[src/rtl/sd_data_rx_deser.sv]
// SD receive deserializer: detects start bit, packs DAT payload into 32-bit words, checks per-line CRC16.
// Latency: wr_o/dat_o appear the cycle after a word's last bit; done the cycle after the final end bit.
// Backpressure: none; the consumer must take one wr_o every 8 sd_clk cycles in 4-bit mode.
module sd_data_rx_deser #(
  parameter int          BLKSIZE_W = 12,
  parameter int          BLKCNT_W  = 16,
  parameter logic [15:0] TIMEOUT   = 16'hFFFF
) (
  input  logic                 sd_clk,
  input  logic                 rst,
  input  logic                 start_rx,
  input  logic                 stop_rx,
  input  logic                 bus_4bit,
  input  logic [BLKSIZE_W-1:0] blksize,
  input  logic [BLKCNT_W-1:0]  blkcnt,
  input  logic [3:0]           dat_i,
  output logic                 wr_o,
  output logic [31:0]          dat_o,
  output logic                 busy,
  output logic                 done,
  output logic                 crc_err,
  output logic                 timeout_err
);

  typedef enum logic [2:0] {ST_IDLE, ST_WAIT_START, ST_DATA, ST_CRC, ST_END} state_t;

  localparam logic [BLKSIZE_W-1:0] BYTE_ONE = {{(BLKSIZE_W-1){1'b0}}, 1'b1};
  localparam logic [BLKCNT_W-1:0]  BLK_ONE  = {{(BLKCNT_W-1){1'b0}}, 1'b1};

  state_t                 state, state_nxt;
  logic                   mode4;
  logic [BLKSIZE_W-1:0]   blksize_q, byte_cnt;
  logic [BLKCNT_W-1:0]    blkcnt_q, blk_cnt;
  logic [15:0]            tmo_cnt;
  logic [2:0]             sub_cnt;
  logic [1:0]             byte_in_word;
  logic [3:0]             crc_cnt;
  logic [31:0]            word_sr, word_nxt;
  logic [3:0][15:0]       crc_q;
  logic [3:0]             crc_msb;
  logic                   start_ok, start_bit, tmo_hit, byte_end, last_byte, word_end;
  logic                   crc_mism, end_err, blk_last;

  // One MSB-first step of CRC16 with polynomial 0x1021
  function automatic logic [15:0] crc16_upd(input logic [15:0] c, input logic b);
    crc16_upd = {c[14:0], 1'b0} ^ ((c[15] ^ b) ? 16'h1021 : 16'h0000);
  endfunction

  assign busy = (state != ST_IDLE);

  // Decode of per-cycle events used by both the FSM and the datapath
  always_comb begin
    start_ok  = (state == ST_IDLE) && start_rx && !stop_rx;
    start_bit = mode4 ? (dat_i == 4'h0) : !dat_i[0];
    tmo_hit   = !start_bit && (tmo_cnt == TIMEOUT - 16'd1);
    byte_end  = (state == ST_DATA) && (mode4 ? sub_cnt[0] : (sub_cnt == 3'd7));
    last_byte = byte_end && ((byte_cnt + BYTE_ONE) == blksize_q);
    word_end  = byte_end && ((byte_in_word == 2'd3) || last_byte);
    word_nxt  = mode4 ? {word_sr[27:0], dat_i} : {word_sr[30:0], dat_i[0]};
    crc_msb   = {crc_q[3][15], crc_q[2][15], crc_q[1][15], crc_q[0][15]};
    crc_mism  = mode4 ? |(dat_i ^ crc_msb) : (dat_i[0] ^ crc_msb[0]);
    end_err   = !dat_i[0];
    blk_last  = ((blk_cnt + BLK_ONE) == blkcnt_q);
  end

  // State register
  always_ff @(posedge sd_clk or posedge rst) begin
    if (rst) state <= ST_IDLE;
    else     state <= state_nxt;
  end

  // Next-state logic; an abort overrides every other transition
  always_comb begin
    state_nxt = state;
    case (state)
      ST_IDLE:       if (start_ok) state_nxt = ST_WAIT_START;
      ST_WAIT_START: if (start_bit) state_nxt = ST_DATA;
                     else if (tmo_hit) state_nxt = ST_IDLE;
      ST_DATA:       if (last_byte) state_nxt = ST_CRC;
      ST_CRC:        if (crc_cnt == 4'd15) state_nxt = ST_END;
      ST_END:        state_nxt = (crc_err || end_err || blk_last) ? ST_IDLE : ST_WAIT_START;
      default:       state_nxt = ST_IDLE;
    endcase
    if (stop_rx && (state != ST_IDLE)) state_nxt = ST_IDLE;
  end

  // Datapath: configuration capture, counters, word packing, CRC and status flags
  always_ff @(posedge sd_clk or posedge rst) begin
    if (rst) begin
      mode4        <= 1'b0;
      blksize_q    <= '0;
      blkcnt_q     <= '0;
      blk_cnt      <= '0;
      byte_cnt     <= '0;
      tmo_cnt      <= '0;
      sub_cnt      <= '0;
      byte_in_word <= '0;
      crc_cnt      <= '0;
      word_sr      <= '0;
      crc_q        <= '0;
      wr_o         <= 1'b0;
      dat_o        <= '0;
      done         <= 1'b0;
      crc_err      <= 1'b0;
      timeout_err  <= 1'b0;
    end else begin
      wr_o <= 1'b0;
      done <= 1'b0;
      if (stop_rx) begin
        // Abort: flags held, any word completing now is dropped
        if (state != ST_IDLE) done <= 1'b1;
      end else begin
        case (state)
          ST_IDLE: if (start_rx) begin
            mode4       <= bus_4bit;
            blksize_q   <= blksize;
            blkcnt_q    <= (blkcnt == '0) ? BLK_ONE : blkcnt;
            blk_cnt     <= '0;
            tmo_cnt     <= '0;
            crc_err     <= 1'b0;
            timeout_err <= 1'b0;
          end
          ST_WAIT_START: begin
            if (start_bit) begin
              byte_cnt     <= '0;
              sub_cnt      <= '0;
              byte_in_word <= '0;
              crc_cnt      <= '0;
              crc_q        <= '0;
            end else if (tmo_hit) begin
              timeout_err <= 1'b1;
              done        <= 1'b1;
            end else begin
              tmo_cnt <= tmo_cnt + 16'd1;
            end
          end
          ST_DATA: begin
            word_sr <= word_nxt;
            for (int i = 0; i < 4; i++) crc_q[i] <= crc16_upd(crc_q[i], dat_i[i]);
            sub_cnt <= byte_end ? 3'd0 : sub_cnt + 3'd1;
            if (byte_end) begin
              byte_cnt     <= byte_cnt + BYTE_ONE;
              byte_in_word <= byte_in_word + 2'd1;
            end
            if (word_end) begin
              // Left-align a partial final word so unfilled low bytes read as zero
              wr_o  <= 1'b1;
              dat_o <= word_nxt << {~byte_in_word, 3'b000};
            end
          end
          ST_CRC: begin
            crc_cnt <= crc_cnt + 4'd1;
            if (crc_mism) crc_err <= 1'b1;
            for (int i = 0; i < 4; i++) crc_q[i] <= {crc_q[i][14:0], 1'b0};
          end
          ST_END: begin
            if (end_err) crc_err <= 1'b1;
            if (crc_err || end_err || blk_last) begin
              done <= 1'b1;
            end else begin
              blk_cnt <= blk_cnt + BLK_ONE;
              tmo_cnt <= '0;
            end
          end
          default: ;
        endcase
      end
    end
  end

endmodule

[config.mk]
export PLATFORM = asap7
export DESIGN_NAME = sd_data_rx_deser
export DESIGN_NICKNAME = d
export VERILOG_FILES = /design/src/rtl/sd_data_rx_deser.sv
export SDC_FILE = /design/constraint.sdc
export NUM_CORES = 1
export LEC_CHECK = 0
export BUFFER_PORTS_ARGS = -buffer_cell BUFx4_ASAP7_75t_R
export CORE_MARGIN = 1
export CORE_UTILIZATION = 35
export CORNER = TC
export CTS_CLUSTER_SIZE = 28
export DETAILED_ROUTE_END_ITERATION = 8
export GPL_ROUTABILITY_DRIVEN = 1
export SYNTH_ARGS = -nofsm -noshare
export SYNTH_HDL_FRONTEND = slang
export SYNTH_SLANG_ARGS = --single-unit
[constraint.sdc]
# times in ps, capacitances in fF
create_clock -name sd_clk -period 940 [get_ports sd_clk]
set_clock_uncertainty 10 [all_clocks]
set_input_delay 141 -clock sd_clk [delete_from_list [all_inputs] [get_ports sd_clk]]
set_output_delay 141 -clock sd_clk [all_outputs]
set_load 2 [all_outputs]
## Word-level counts from Yosys, hierarchy flattened

Index checks and enable logic that the tools add are counted.
Widths: inputs -> output; s select.

- Bits in registers: 216
- Output and inout port bits: 37

- Shift operators: 1
- Reductions and logical operators: 37
- Equal/unequal tests: 23
- Bitwise operators: 11
- Add/subtract/negate cells: 6
- Multiplexer cells: 53

Operators by type and width:

| cell | count |
|---|---|
| $pmux 64 s3 | 1 |
| $mux 16 | 6 |
| $mux 64 | 1 |
| $xor 16x13->16 | 4 |
| $mux 13 | 4 |
| $pmux 16 s3 | 1 |
| $add 16x1->16 const B | 2 |
| $mux 32 | 1 |
| $pmux 16 s2 | 1 |
| $shl 32x5->32 | 1 |
| $mux 12 | 2 |
| $mux 3 | 8 |
| $pmux 12 s2 | 1 |
| $ne 2x2->1 const B | 9 |
| $mux 1 | 17 |
| $eq 16x16->1 | 1 |
| $eq 16x16->1 const B | 1 |
| $logic_not 16->1 | 1 |
| $pmux 3 s5 | 1 |
| $reduce_and 3->1 | 5 |
| $add 12x1->12 const B | 1 |
| $eq 12x12->1 | 1 |
| $reduce_and 4->1 | 3 |
| $reduce_bool 3->1 | 4 |
| 32 further kinds | 54 |

## Depth between registers and ports, before layout

Gate-level depths: netlist (run 1).

- Depth after elaboration: 9
- Mapped depth: 12

## Least setup slack after synthesis (run 1)

OpenSTA, ideal clock, no wires.

- Kind: register to register
- Start point: register blk_cnt[2]
- End point: register blk_cnt[12]
- Setup slack: 483.9 ps
- Buffers on the path: 4
- Data arrival time: 424.8 ps
- Cell stages (with the launch flop): 13
- Required time: 908.6 ps
- Setup time: 21.4 ps
- Cells stage by stage: DFFASRHQNx1 BUFx6f OR4x1 BUFx6f OR3x2 OA211x2 OR4x1 OR5x1 BUFx6f NAND2x2 AND2x4 BUFx3 AO221x1

- Cells in the longest elaborated chain, start to end: 5
- Elaborated cells on any way between the ends: 7
- Classes of those cells: add/sub: 1; eq/ne: 2; mux: 2; reduce/logical: 2

RTL lines:

| what | RTL line | text |
|---|---|---|
| from (decl) | 33 | `logic [BLKCNT_W-1:0] blkcnt_q, blk_cnt;` |
| from (signal assigned) | 161 | `blk_cnt <= blk_cnt + BLK_ONE;` |
| $add 16x1->16 (*) | 63, 161 |  |
| $eq 16x16->1 | 63 | `blk_last = ((blk_cnt + BLK_ONE) == blkcnt_q);` |
| $logic_or 1x1->1 | 158 | `if (crc_err \|\| end_err \|\| blk_last) begin` |
| $ne 2x2->1 (no source line) | n/a |  |
| $reduce_and 4->1 (no source line) | n/a |  |

Mark *: on every way between the ends. The rest lies on a longest branch, timed or not. The select of a mux whose other input is x is not followed.
A chain may end at the register's enable or synchronous reset.

## Worst setup path in the final report (run 1)

- Start point: register byte_cnt[0]
- End point: register dat_o[21]

- Cells in the longest elaborated chain, start to end: 6

RTL lines:

| what | RTL line | text |
|---|---|---|
| from (decl) | 32 | `logic [BLKSIZE_W-1:0] blksize_q, byte_cnt;` |
| from (signal assigned) | 142 | `byte_cnt <= byte_cnt + BYTE_ONE;` |
| $add 12x1->12 | 57 | `last_byte = byte_end && ((byte_cnt + BYTE_ONE) == blksize_q);` |
| $eq 12x12->1 | 57 |  |
| $logic_and 1x1->1 | 57 |  |
| $logic_or 1x1->1 | 58 | `word_end = byte_end && ((byte_in_word == 2'd3) \|\| last_byte);` |
| $logic_and 1x1->1 | 58 |  |
| $reduce_and 3->1 (no source line) | n/a |  |
| to (signal assigned) | 148 | `dat_o <= word_nxt << {~byte_in_word, 3'b000};` |
| to (decl) | 18 | `output logic [31:0] dat_o,` |

Every way passes these cells.

==> results.ini, run 1 <==
[status]
outcome = finished, final reports clean

[synthesis]
ys_warn_count = 1
ys.flop_type = DFFASRHQNx1
synth.cell_area_um2 = 177
synth_top_area_cell = DFFASRHQNx1
synth.yosys.seq_area_share_pct = 46.3
syn_avg_cell_area_um2 = 0.144
yosys-top-cells-area = DFFASRHQNx1, AO21x1, OAI21x1
synth.top_cell.area_share_pct = 46.3
synthCells = 1228
synth-seq-cells = 216
synthArstFlopShare_pct = 100
ys_types = 39

[routing]
antenna_left = 0
drt-m2-wl_mm = 1.43
wl_m4_um = 278
wl_per_cell_um = 2.21
wl_m3_mm = 1.81
vias = 12014
drtIter0Drc = 348
drt_pass1_iterations = 3
routed_wirelength_mm = 3.60
drc = 0
via_per_inst = 7.36
highest_layer = M5

[power_and_ir_drop]
power_density_nw_per_um2 = 5010
clkPwrFrac_pct = 21.8
p_switching_mw = 0.391
comb_power_share_pct = 42.8
ir_drop_v = 0.00187
seq_power_share_pct = 35.4
power.total_mw = 0.995
swShare_pct = 39.3
leakagePower_nw = 140
intPower_mw = 0.604

[critical_path]
max_stage_delay_ps = 98
startpoint_type = flop
cp.arrival_ps = 652
crit_chain = OR4x1 -> OR5x1 -> AND3x1 -> OR3x1 -> OR4x1 -> AO21x1 -> BUFx3 -> INVx1 -> OA21x2
cp_common_cell = OR4x1
crit_required_ps = 992
critPathKind = reg2reg
crit_fanout = 35
critPathSlowestCell = INVx1
critPathCaptureType = flop

[clocking]
clk_latency_ps = 87
cts_tree = built
htreeDepth = 1
cts_resized = 0
cts.path.max_buffers = 3
cts.sinks = 216
cts_setup_buffers = 0
root_buffer = BUFx8
clk_pin_slew_worst_paths_ps = 15
cts_hold_buf = 0
cts_made_buffers = 15

[global_route]
grt_pass1_vias = 10857
grt_start_max_net_pins = 114
grt_overflow = 0
grt_use_total_pct = 7.26
grt_pass1_wl_mm = 5.71

[final_layout]
drive_gt1_share_pct = 23.8
diodes = 0
syn_to_final_growth_pct = 12.3
nNetsFinal = 1497
layout_common_cells = DFFASRHQNx1, TIEHIx1, AO21x1

[floorplanning]
die_h_um = 24.5
die_x_um = 24.5
pin_count = 74
initial_core_util_pct = 35.7
row_count = 82
dieArea_um2 = 600
core_area_um2 = 496

[sta]
rsz0062_at_grt = no
setup_tns_ps = 0
finalCritPeriodShare_pct = 63.8
hold_viol_final = 0
timing.fmax_mhz = 1670
relSlewSlack_pct = 18.4
drv_slew = 0
worstMarginPinSlew_ps = 261
period_minus_slack_ps = 600
setup_viol = 0

[run]
drv_cap = 0

[placed_design]
gp_congestion = 0.547
io_buffers = 73
hpwl_mm = 2.48

[worst_hold_path]
hold_path.class = reg2reg

final timing paths:
check,to,cells after the start,startpoint,slack (ps)
setup / recovery,dat_o[21]$_DFFE_PP0P_,9,byte_cnt[0]$_DFFE_PP0P_,340
max in group asynchronous,blkcnt_q[10]$_DFFE_PP0P_,3,rst,657
setup reg to reg,dat_o[21]$_DFFE_PP0P_,9,byte_cnt[0]$_DFFE_PP0P_,340
min in group asynchronous,crc_q[40]$_DFFE_PP0P_,2,rst,78
hold / removal,crc_q[29]$_DFFE_PP0P_,1,crc_q[29]$_DFFE_PP0P_,45
hold reg to reg,crc_q[29]$_DFFE_PP0P_,1,crc_q[29]$_DFFE_PP0P_,45
area by class of cell:
type	count	area (µm²)
Tap cell	164	4.78
Timing Repair Buffer	82	8.35
Sequential cell	216	81.9
Tie cell	216	9.45
Inverter	116	5.12
Clock buffer	21	5.15
Fill cell	2421	297
Multi-Input combinational cell	813	83.3
Clock inverter	4	0.671
cells by family (layout without fill, tap and decap cells):
family | count (synthesis) | count (layout) | share of synthesized area (%)
AO/OA/AOI/OAI | 365 | 365 | 22.3
XOR/XNOR | 47 | 47 | 4.27
buffers and inverters | 198 | 223 | 6.63
flip-flops | 216 | 216 | 46.3
other | 1 | 216 | 0.0247
AND/OR/NAND/NOR | 401 | 401 | 20.5
per-layer routing:
metal	track usage (%)	vias to the layer above
M1	-	4440
M2	17.9	6950
M3	14.8	552
M4	1.39	72
M5	1.29	0
M6	0	0
M7	0	-
power groups by stage:
stage          sequential (mW)  clock [mW]  combinational, mW
2_1_floorplan            0.339           0              0.392
3_3_place_gp             0.357           0              0.423
3_5_place_dp             0.358           0              0.425
4_1_cts                  0.353       0.221              0.427
5_1_grt                  0.357       0.229              0.447
6_report                 0.353       0.217              0.426
critical path, delay by kind of cell (launching register included):
family                 cells  cell delay, ps
buffers and inverters      2             133
and+or+nand+nor            5             256
DFF                        1              88
AOI/OAI and AO/OA          2              71
state kept, by name (all words and copies together), names as in the netlist, 2 cells and up:
name          flops
blk_cnt          16
blkcnt_q         16
blksize_q        12
byte_cnt         12
byte_in_word      2
crc_cnt           4
crc_msb           4
crc_q            60
dat_o            32
state             3
sub_cnt           3
tmo_cnt          16
word_sr          31
cells in the mapped netlist, types with 3 or more instances:
master / instances
DFFASRHQNx1: 216
AO21x1: 117
INVx1: 116
OR3x1: 106
OAI21x1: 81
OA21x2: 72
BUFx2: 71
NAND2x1: 68
AND2x2: 67
NOR2x1: 44
AND3x1: 36
AOI21x1: 31
OR2x2: 30
OR4x1: 24
XOR2x2: 24
XNOR2x2: 22
AO32x1: 18
OA211x2: 17
AO221x1: 11
OR5x1: 11
AND4x1: 7
AO22x1: 6
BUFx6f: 6
BUFx3: 4
AOI211x1: 3
NOR3x1: 3
through the flow:
step                      hold slack [ps]  setup slack (ps)  utilization (%)  cell area, µm²  instances
after floorplan                      43.9               196                -             186       1443
after global placement               45.3               352             38.9             193       1607
after detailed placement             45.6               345             38.9             193       1607
after CTS                            45.2               340             40.1             199       1632
after global routing                 46.1               313             40.1             199       1632
final                                44.6               340             40.1             199       1632
Note: power is estimated with default switching activity, not from simulation.
==> run 2, diff against run 1 <==
--- a/config.mk
+++ b/config.mk
@@ -5,6 +5,7 @@
 export SDC_FILE = /design/constraint.sdc
 export NUM_CORES = 1
 export LEC_CHECK = 0
+export ABC_AREA = 1
 export BUFFER_PORTS_ARGS = -buffer_cell BUFx4_ASAP7_75t_R
 export CORE_MARGIN = 1
 export CORE_UTILIZATION = 35
==> constraint.sdc (replaced) <==
# times in ps, capacitances in fF
create_clock -name sd_clk -period 610 [get_ports sd_clk]
set_clock_uncertainty 10 [all_clocks]
set_input_delay 91.5 -clock sd_clk [delete_from_list [all_inputs] [get_ports sd_clk]]
set_output_delay 91.5 -clock sd_clk [all_outputs]
set_load 2 [all_outputs]
==> run 2 against run 1 <==
Effect of this change: clock-buffer cell count down 1; total power up 67%; critical path depth down 1; register-to-register slack worse by 290 ps; via count down 0.69%; hold slack worse by 19 ps; design area up 3.8%; global-route usage down 0.36 points; critical path type unchanged; highest routed layer unchanged.
==> results.ini, run 2 <==
[clocking]
cts_hold_buf = 0
cts_resized = 0
root_buffer = BUFx8
cts_setup_buffers = 0
cts_made_buffers = 14
cts_tree = built
cts.sinks = 216
htreeDepth = 1
clk_latency_ps = 83
clk_pin_slew_worst_paths_ps = 18
cts.path.max_buffers = 3

[floorplanning]
dieArea_um2 = 615
row_count = 84
pin_count = 74
die_h_um = 24.8
initial_core_util_pct = 35.3
core_area_um2 = 516
die_x_um = 24.8

[run]
drv_cap = 0

[power_and_ir_drop]
p_switching_mw = 0.687
power.total_mw = 1.66
leakagePower_nw = 137
comb_power_share_pct = 45.4
seq_power_share_pct = 35.0
ir_drop_v = 0.00238
intPower_mw = 0.974
swShare_pct = 41.4
clkPwrFrac_pct = 19.6
power_density_nw_per_um2 = 8050

[critical_path]
crit_required_ps = 673
critPathCaptureType = flop
max_stage_delay_ps = 94
cp.arrival_ps = 621
critPathSlowestCell = OA211x2
crit_chain = INVx1 -> AND3x1 -> INVx1 -> OR2x2 -> AND3x1 -> BUFx3 -> OA211x2 -> AO21x1
critPathKind = reg2reg
startpoint_type = flop
crit_fanout = 68

[final_layout]
diodes = 0
layout_common_cells = DFFASRHQNx1, TIEHIx1, NOR2x1
finalNonFillerCells = 1757
multi_input_area_um2 = 87.6
nNetsFinal = 1618
seq_area_um2 = 81.9
top_regs = crc_q: 60 flops, dat_o: 32 flops, word_sr: 31 flops
fillCellCount = 2578
drive_gt1_share_pct = 15.4
largest_reg_flops = 60
syn_to_final_growth_pct = 13.3
top_register = crc_q

[sta]
setup_tns_ps = 0
setup_ws_ps = 52.1
setup_viol = 0
rsz0062_at_grt = no
drv_slew = 0
period_minus_slack_ps = 558
timing.fmax_mhz = 1790
relSlewSlack_pct = 17.0
finalCritPeriodShare_pct = 91.5
hold_viol_final = 0
whs_ps = 26.1
worstMarginPinSlew_ps = 266

[worst_hold_path]
hold_path.class = in2reg

[synthesis]
synth_top_area_cell = DFFASRHQNx1
post-synth-top-count-cell = DFFASRHQNx1
synth.yosys.seq_area_share_pct = 45.0
ys_warn_count = 1
synthCells = 1321
yosys-top-cells-area = DFFASRHQNx1, NOR2x1, AO21x1
synth-seq-cells = 216
synthArstFlopShare_pct = 100
syn_avg_cell_area_um2 = 0.138
synth.cell_area_um2 = 182
synth.top_cell.area_share_pct = 45.0
ys.flop_type = DFFASRHQNx1
ys_types = 39
synth_common_cells = DFFASRHQNx1, NOR2x1, INVx1

[routing]
via_per_inst = 6.79
drt_pass1_iterations = 4
wl_per_cell_um = 2.00
vias = 11931
drc = 0
routed_wirelength_mm = 3.51
antenna_left = 0
drtIter0Drc = 295

[placed_design]
hpwl_mm = 2.55
dp.cells = 1733
gp_congestion = 0.569
post-place-ws_ps = 95.3
io_buffers = 73

[global_route]
grt_pass1_vias = 10706
grt_overflow = 0
grt_use_total_pct = 6.89
grt_start_max_net_pins = 94
grt_pass1_wl_mm = 5.65

[status]
outcome = finished, final reports clean

run 2: metrics by stage:
| step | area (µm²) | util [%] |
|---|---|---|
| 6_report | 206 | 40.0 |
| 5_1_grt | 206 | 40.0 |
| 4_1_cts | 206 | 40.0 |
| 3_5_place_dp | 201 | 39.0 |
| 3_3_place_gp | 201 | 39.0 |
| 2_1_floorplan | 192 | - |
run 2: power by group through the flow:
| stage | logic [mW] | clock network, mW | registers, mW |
|---|---|---|---|
| 3_3_place_gp | 0.751 | 0 | 0.588 |
| 4_1_cts | 0.757 | 0.332 | 0.582 |
| 2_1_floorplan | 0.684 | 0 | 0.563 |
| 3_5_place_dp | 0.755 | 0 | 0.589 |
| 5_1_grt | 0.798 | 0.344 | 0.590 |
| 6_report | 0.754 | 0.325 | 0.582 |
run 2: metal layers:
layer	wire length [µm]	global-route usage, %
M2	1510	18.0
M3	1690	13.5
M4	259	1.54
M5	43	0.623
M6	0	0
M7	0	0
run 2: logic make-up after synthesis:
logic type / after synthesis / share of synthesized area [%]
simple gates: 471 / 24.2
compound gates: 353 / 20.3
buf+inv: 240 / 6.88
flops: 216 / 45.0
xor+xnor: 40 / 3.55
other cells: 1 / 0.0240
run 2: critical path: cells and delay by family, from the launching register on:
| kind | cells | cell delay, ps |
|---|---|---|
| buf+inv | 3 | 136 |
| compound gates | 2 | 119 |
| simple gates | 3 | 139 |
| flops | 1 | 86 |
run 2: final cells by class:
type / instances / share of cell area (%)
Multi-Input combinational cell: 864 / 42.5
Sequential cell: 216 / 39.7
Tap cell: 168 / 2.38
Timing Repair Buffer: 86 / 4.31
Tie cell: 216 / 4.58
Inverter: 183 / 3.93
Clock buffer: 20 / 2.46
Clock inverter: 4 / 0.156
run 2: path summary, 6_finish.rpt:
check                                 startpoint                  endpoint  slack, ps  cells past startpoint
max                         state[0]$_DFFE_PP0P_     crc_q[60]$_DFFE_PP0P_         52                      8
min in group asynchronous                    rst     crc_q[19]$_DFFE_PP0P_         27                      2
min reg2reg                crc_q[62]$_DFFE_PP0P_     crc_q[62]$_DFFE_PP0P_         45                      1
max in group asynchronous                    rst      dat_o[1]$_DFFE_PP0P_        395                      3
max reg2reg                 state[0]$_DFFE_PP0P_     crc_q[60]$_DFFE_PP0P_         52                      8
min                                   blksize[0]  blksize_q[0]$_DFFE_PP0P_         26                      2
==> run 3, diff against run 2 <==
--- a/config.mk
+++ b/config.mk
@@ -5,11 +5,11 @@
 export SDC_FILE = /design/constraint.sdc
 export NUM_CORES = 1
 export LEC_CHECK = 0
-export ABC_AREA = 1
 export BUFFER_PORTS_ARGS = -buffer_cell BUFx4_ASAP7_75t_R
 export CORE_MARGIN = 1
 export CORE_UTILIZATION = 35
 export CORNER = TC
+export CTS_BUF_LIST = BUFx16f_ASAP7_75t_R
 export CTS_CLUSTER_SIZE = 28
 export DETAILED_ROUTE_END_ITERATION = 8
 export GPL_ROUTABILITY_DRIVEN = 1
==> run 3 against run 2 <==
Effect of this change: fmax grew 2.4%; design area is 2.9% lower; die area decreased by 2.6%; critical endpoint is now blk_cnt[9]$_DFFE_PP0P_; clock power rose by 9.2%; utilization is 0.36 points higher; cell count down 6.5%; highest routed layer unchanged.
==> results.ini, run 3 (synthesis results as in run 1) <==
[final_layout]
postLayoutCoreUtil_pct = 40.4
drive_gt1_share_pct = 24.3
nNetsFinal = 1506
top_register = crc_q
diodes = 0
layout_common_cells = DFFASRHQNx1, TIEHIx1, AO21x1
syn_to_final_growth_pct = 13.1
largest_reg_flops = 60
top_regs = crc_q: 60 flops, dat_o: 32 flops, word_sr: 31 flops

[sta]
finalCritPeriodShare_pct = 89.3
setup_tns_ps = 0
hold_viol_final = 0
drv_slew = 0
setup_viol = 0
rsz0062_at_grt = no
relSlewSlack_pct = 37.6
period_minus_slack_ps = 545
worstMarginPinSlew_ps = 200
timing.fmax_mhz = 1840

[global_route]
grt_overflow = 0
grt_pass1_vias = 10887
grt_pass1_wl_mm = 5.72
grt_start_max_net_pins = 95
grt_use_total_pct = 7.26

[floorplanning]
dieArea_um2 = 600
die_h_um = 24.5
die_x_um = 24.5
row_count = 82
pin_count = 74
core_area_um2 = 496
initial_core_util_pct = 35.7

[clocking]
cts_made_buffers = 15
cts.sinks = 216
cts_setup_buffers = 0
cts_tree = built
htreeDepth = 1
cts.path.max_buffers = 3
cts_resized = 0
cts_hold_buf = 0
root_buffer = BUFx16f
clk_pin_slew_worst_paths_ps = 17
clk_latency_ps = 72

[critical_path]
cp_num_buf_inv = 0
critPathCaptureType = flop
crit_fanout = 19
crit_required_ps = 666
cp_common_cell = OR4x1
critPathKind = reg2reg
max_stage_delay_ps = 85
r2r_slack_ps = 65
crit_chain = OR4x1 -> OR3x2 -> OA211x2 -> OR4x1 -> OR5x1 -> AND4x1 -> AO22x1 -> AO22x2
critPathSlowestCell = DFFASRHQNx1
startpoint_type = flop
crit-reg2reg-launch = blk_cnt[3]$_DFFE_PP0P_
rr_worst_depth = 8
path_delay_family = simple AND/OR/NAND/NOR gates
r2r-end = blk_cnt[9]$_DFFE_PP0P_
cp.arrival_ps = 601

[power_and_ir_drop]
power_density_nw_per_um2 = 7790
leakagePower_nw = 143
ir_drop_v = 0.00289

[worst_hold_path]
hold_path.class = in2reg
holdPathStages = 3
min_to = blksize_q[8]$_DFFE_PP0P_
hold_path_startpoint = blksize[8]

[status]
outcome = finished, final reports clean

[placed_design]
io_buffers = 73
gp_congestion = 0.559
hpwl_mm = 2.50

[routing]
antenna_left = 0
wl_per_cell_um = 2.20
via_per_inst = 7.34
drtIter0Drc = 359
drt_pass1_iterations = 4
drc = 0
routed_wirelength_mm = 3.61
vias = 12055

[run]
drv_cap = 0

run 3: cell types whose count changed in the layout (fill, tap and decap cells not counted), moves of 13 or more:
cell	before	now
NAND2x1	87	68
INVx1	180	116
OR4x1	3	24
NOR2x1	191	44
AO32x1	4	18
AOI21x1	44	31
NAND3x1	21	2
AO21x1	166	117
OR2x2	3	30
OA21x2	14	72
OR3x1	43	106
run 3: routing by layer:
layer	routed length, µm	up-vias	global-route usage (%)	share of wire [%]
M7	0	-	0	0
M4	279	63	1.61	7.7
M6	0	0	0	0
M1	-	4458	-	-
M2	1440	6947	17.7	40
M5	90	0	1.23	2.5
M3	1800	587	14.9	50
run 3: area by class of cell:
cell class / count / area (µm²)
tie: 216 / 9.45
fill: 2457 / 296
clock inverter: 11 / 1.59
tap: 164 / 4.78
timing repair buffer: 91 / 9.26
clock buffer: 15 / 4.81
inverter: 116 / 5.15
sequential: 216 / 81.9
multi-input combinational: 813 / 83.3
run 3: worst max-delay path by stage:
stage                                 startpoint  slack (ps)                      end  cells past startpoint
final                     blk_cnt[3]$_DFFE_PP0P_          65   blk_cnt[9]$_DFFE_PP0P_                      8
after global routing      blk_cnt[3]$_DFFE_PP0P_          46   blk_cnt[9]$_DFFE_PP0P_                      8
after CTS                 blk_cnt[3]$_DFFE_PP0P_          69   blk_cnt[9]$_DFFE_PP0P_                      8
after detailed placement  blk_cnt[3]$_DFFE_PP0P_          71   blk_cnt[9]$_DFFE_PP0P_                      8
after global placement    blk_cnt[3]$_DFFE_PP0P_          77   blk_cnt[9]$_DFFE_PP0P_                      8
after floorplan           blk_cnt[2]$_DFFE_PP0P_         154  blk_cnt[12]$_DFFE_PP0P_                     12
run 3: where the power goes:
part | switching (mW) | total, mW | internal [mW]
Combinational | 0.360 | 0.674 | 0.314
Sequential | 0.0896 | 0.530 | 0.441
Clock | 0.173 | 0.355 | 0.182
Total | 0.622 | 1.56 | 0.937
run 3: per-stage QoR:
step | cell area [µm²] | std cells | worst slack [ps] | hold WS, ps | power, mW
finish | 200 | 1642 | 65.1 | 37.2 | 1.56
CTS | 200 | 1642 | 68.9 | 32.8 | 1.57
floorplan | 186 | 1443 | 154 | 43.9 | 1.13
global placement | 194 | 1616 | 77.3 | 45.2 | 1.21
detailed placement | 194 | 1616 | 70.8 | 45.7 | 1.21
global route | 200 | 1642 | 45.9 | 34.6 | 1.62
run 3: tightest hold or removal path: cells and delay by family:
| family | cells | cell delay (ps) |
|---|---|---|
| buf+inv | 1 | 22 |
| compound gates | 1 | 8 |
| simple gates | 1 | 11 |
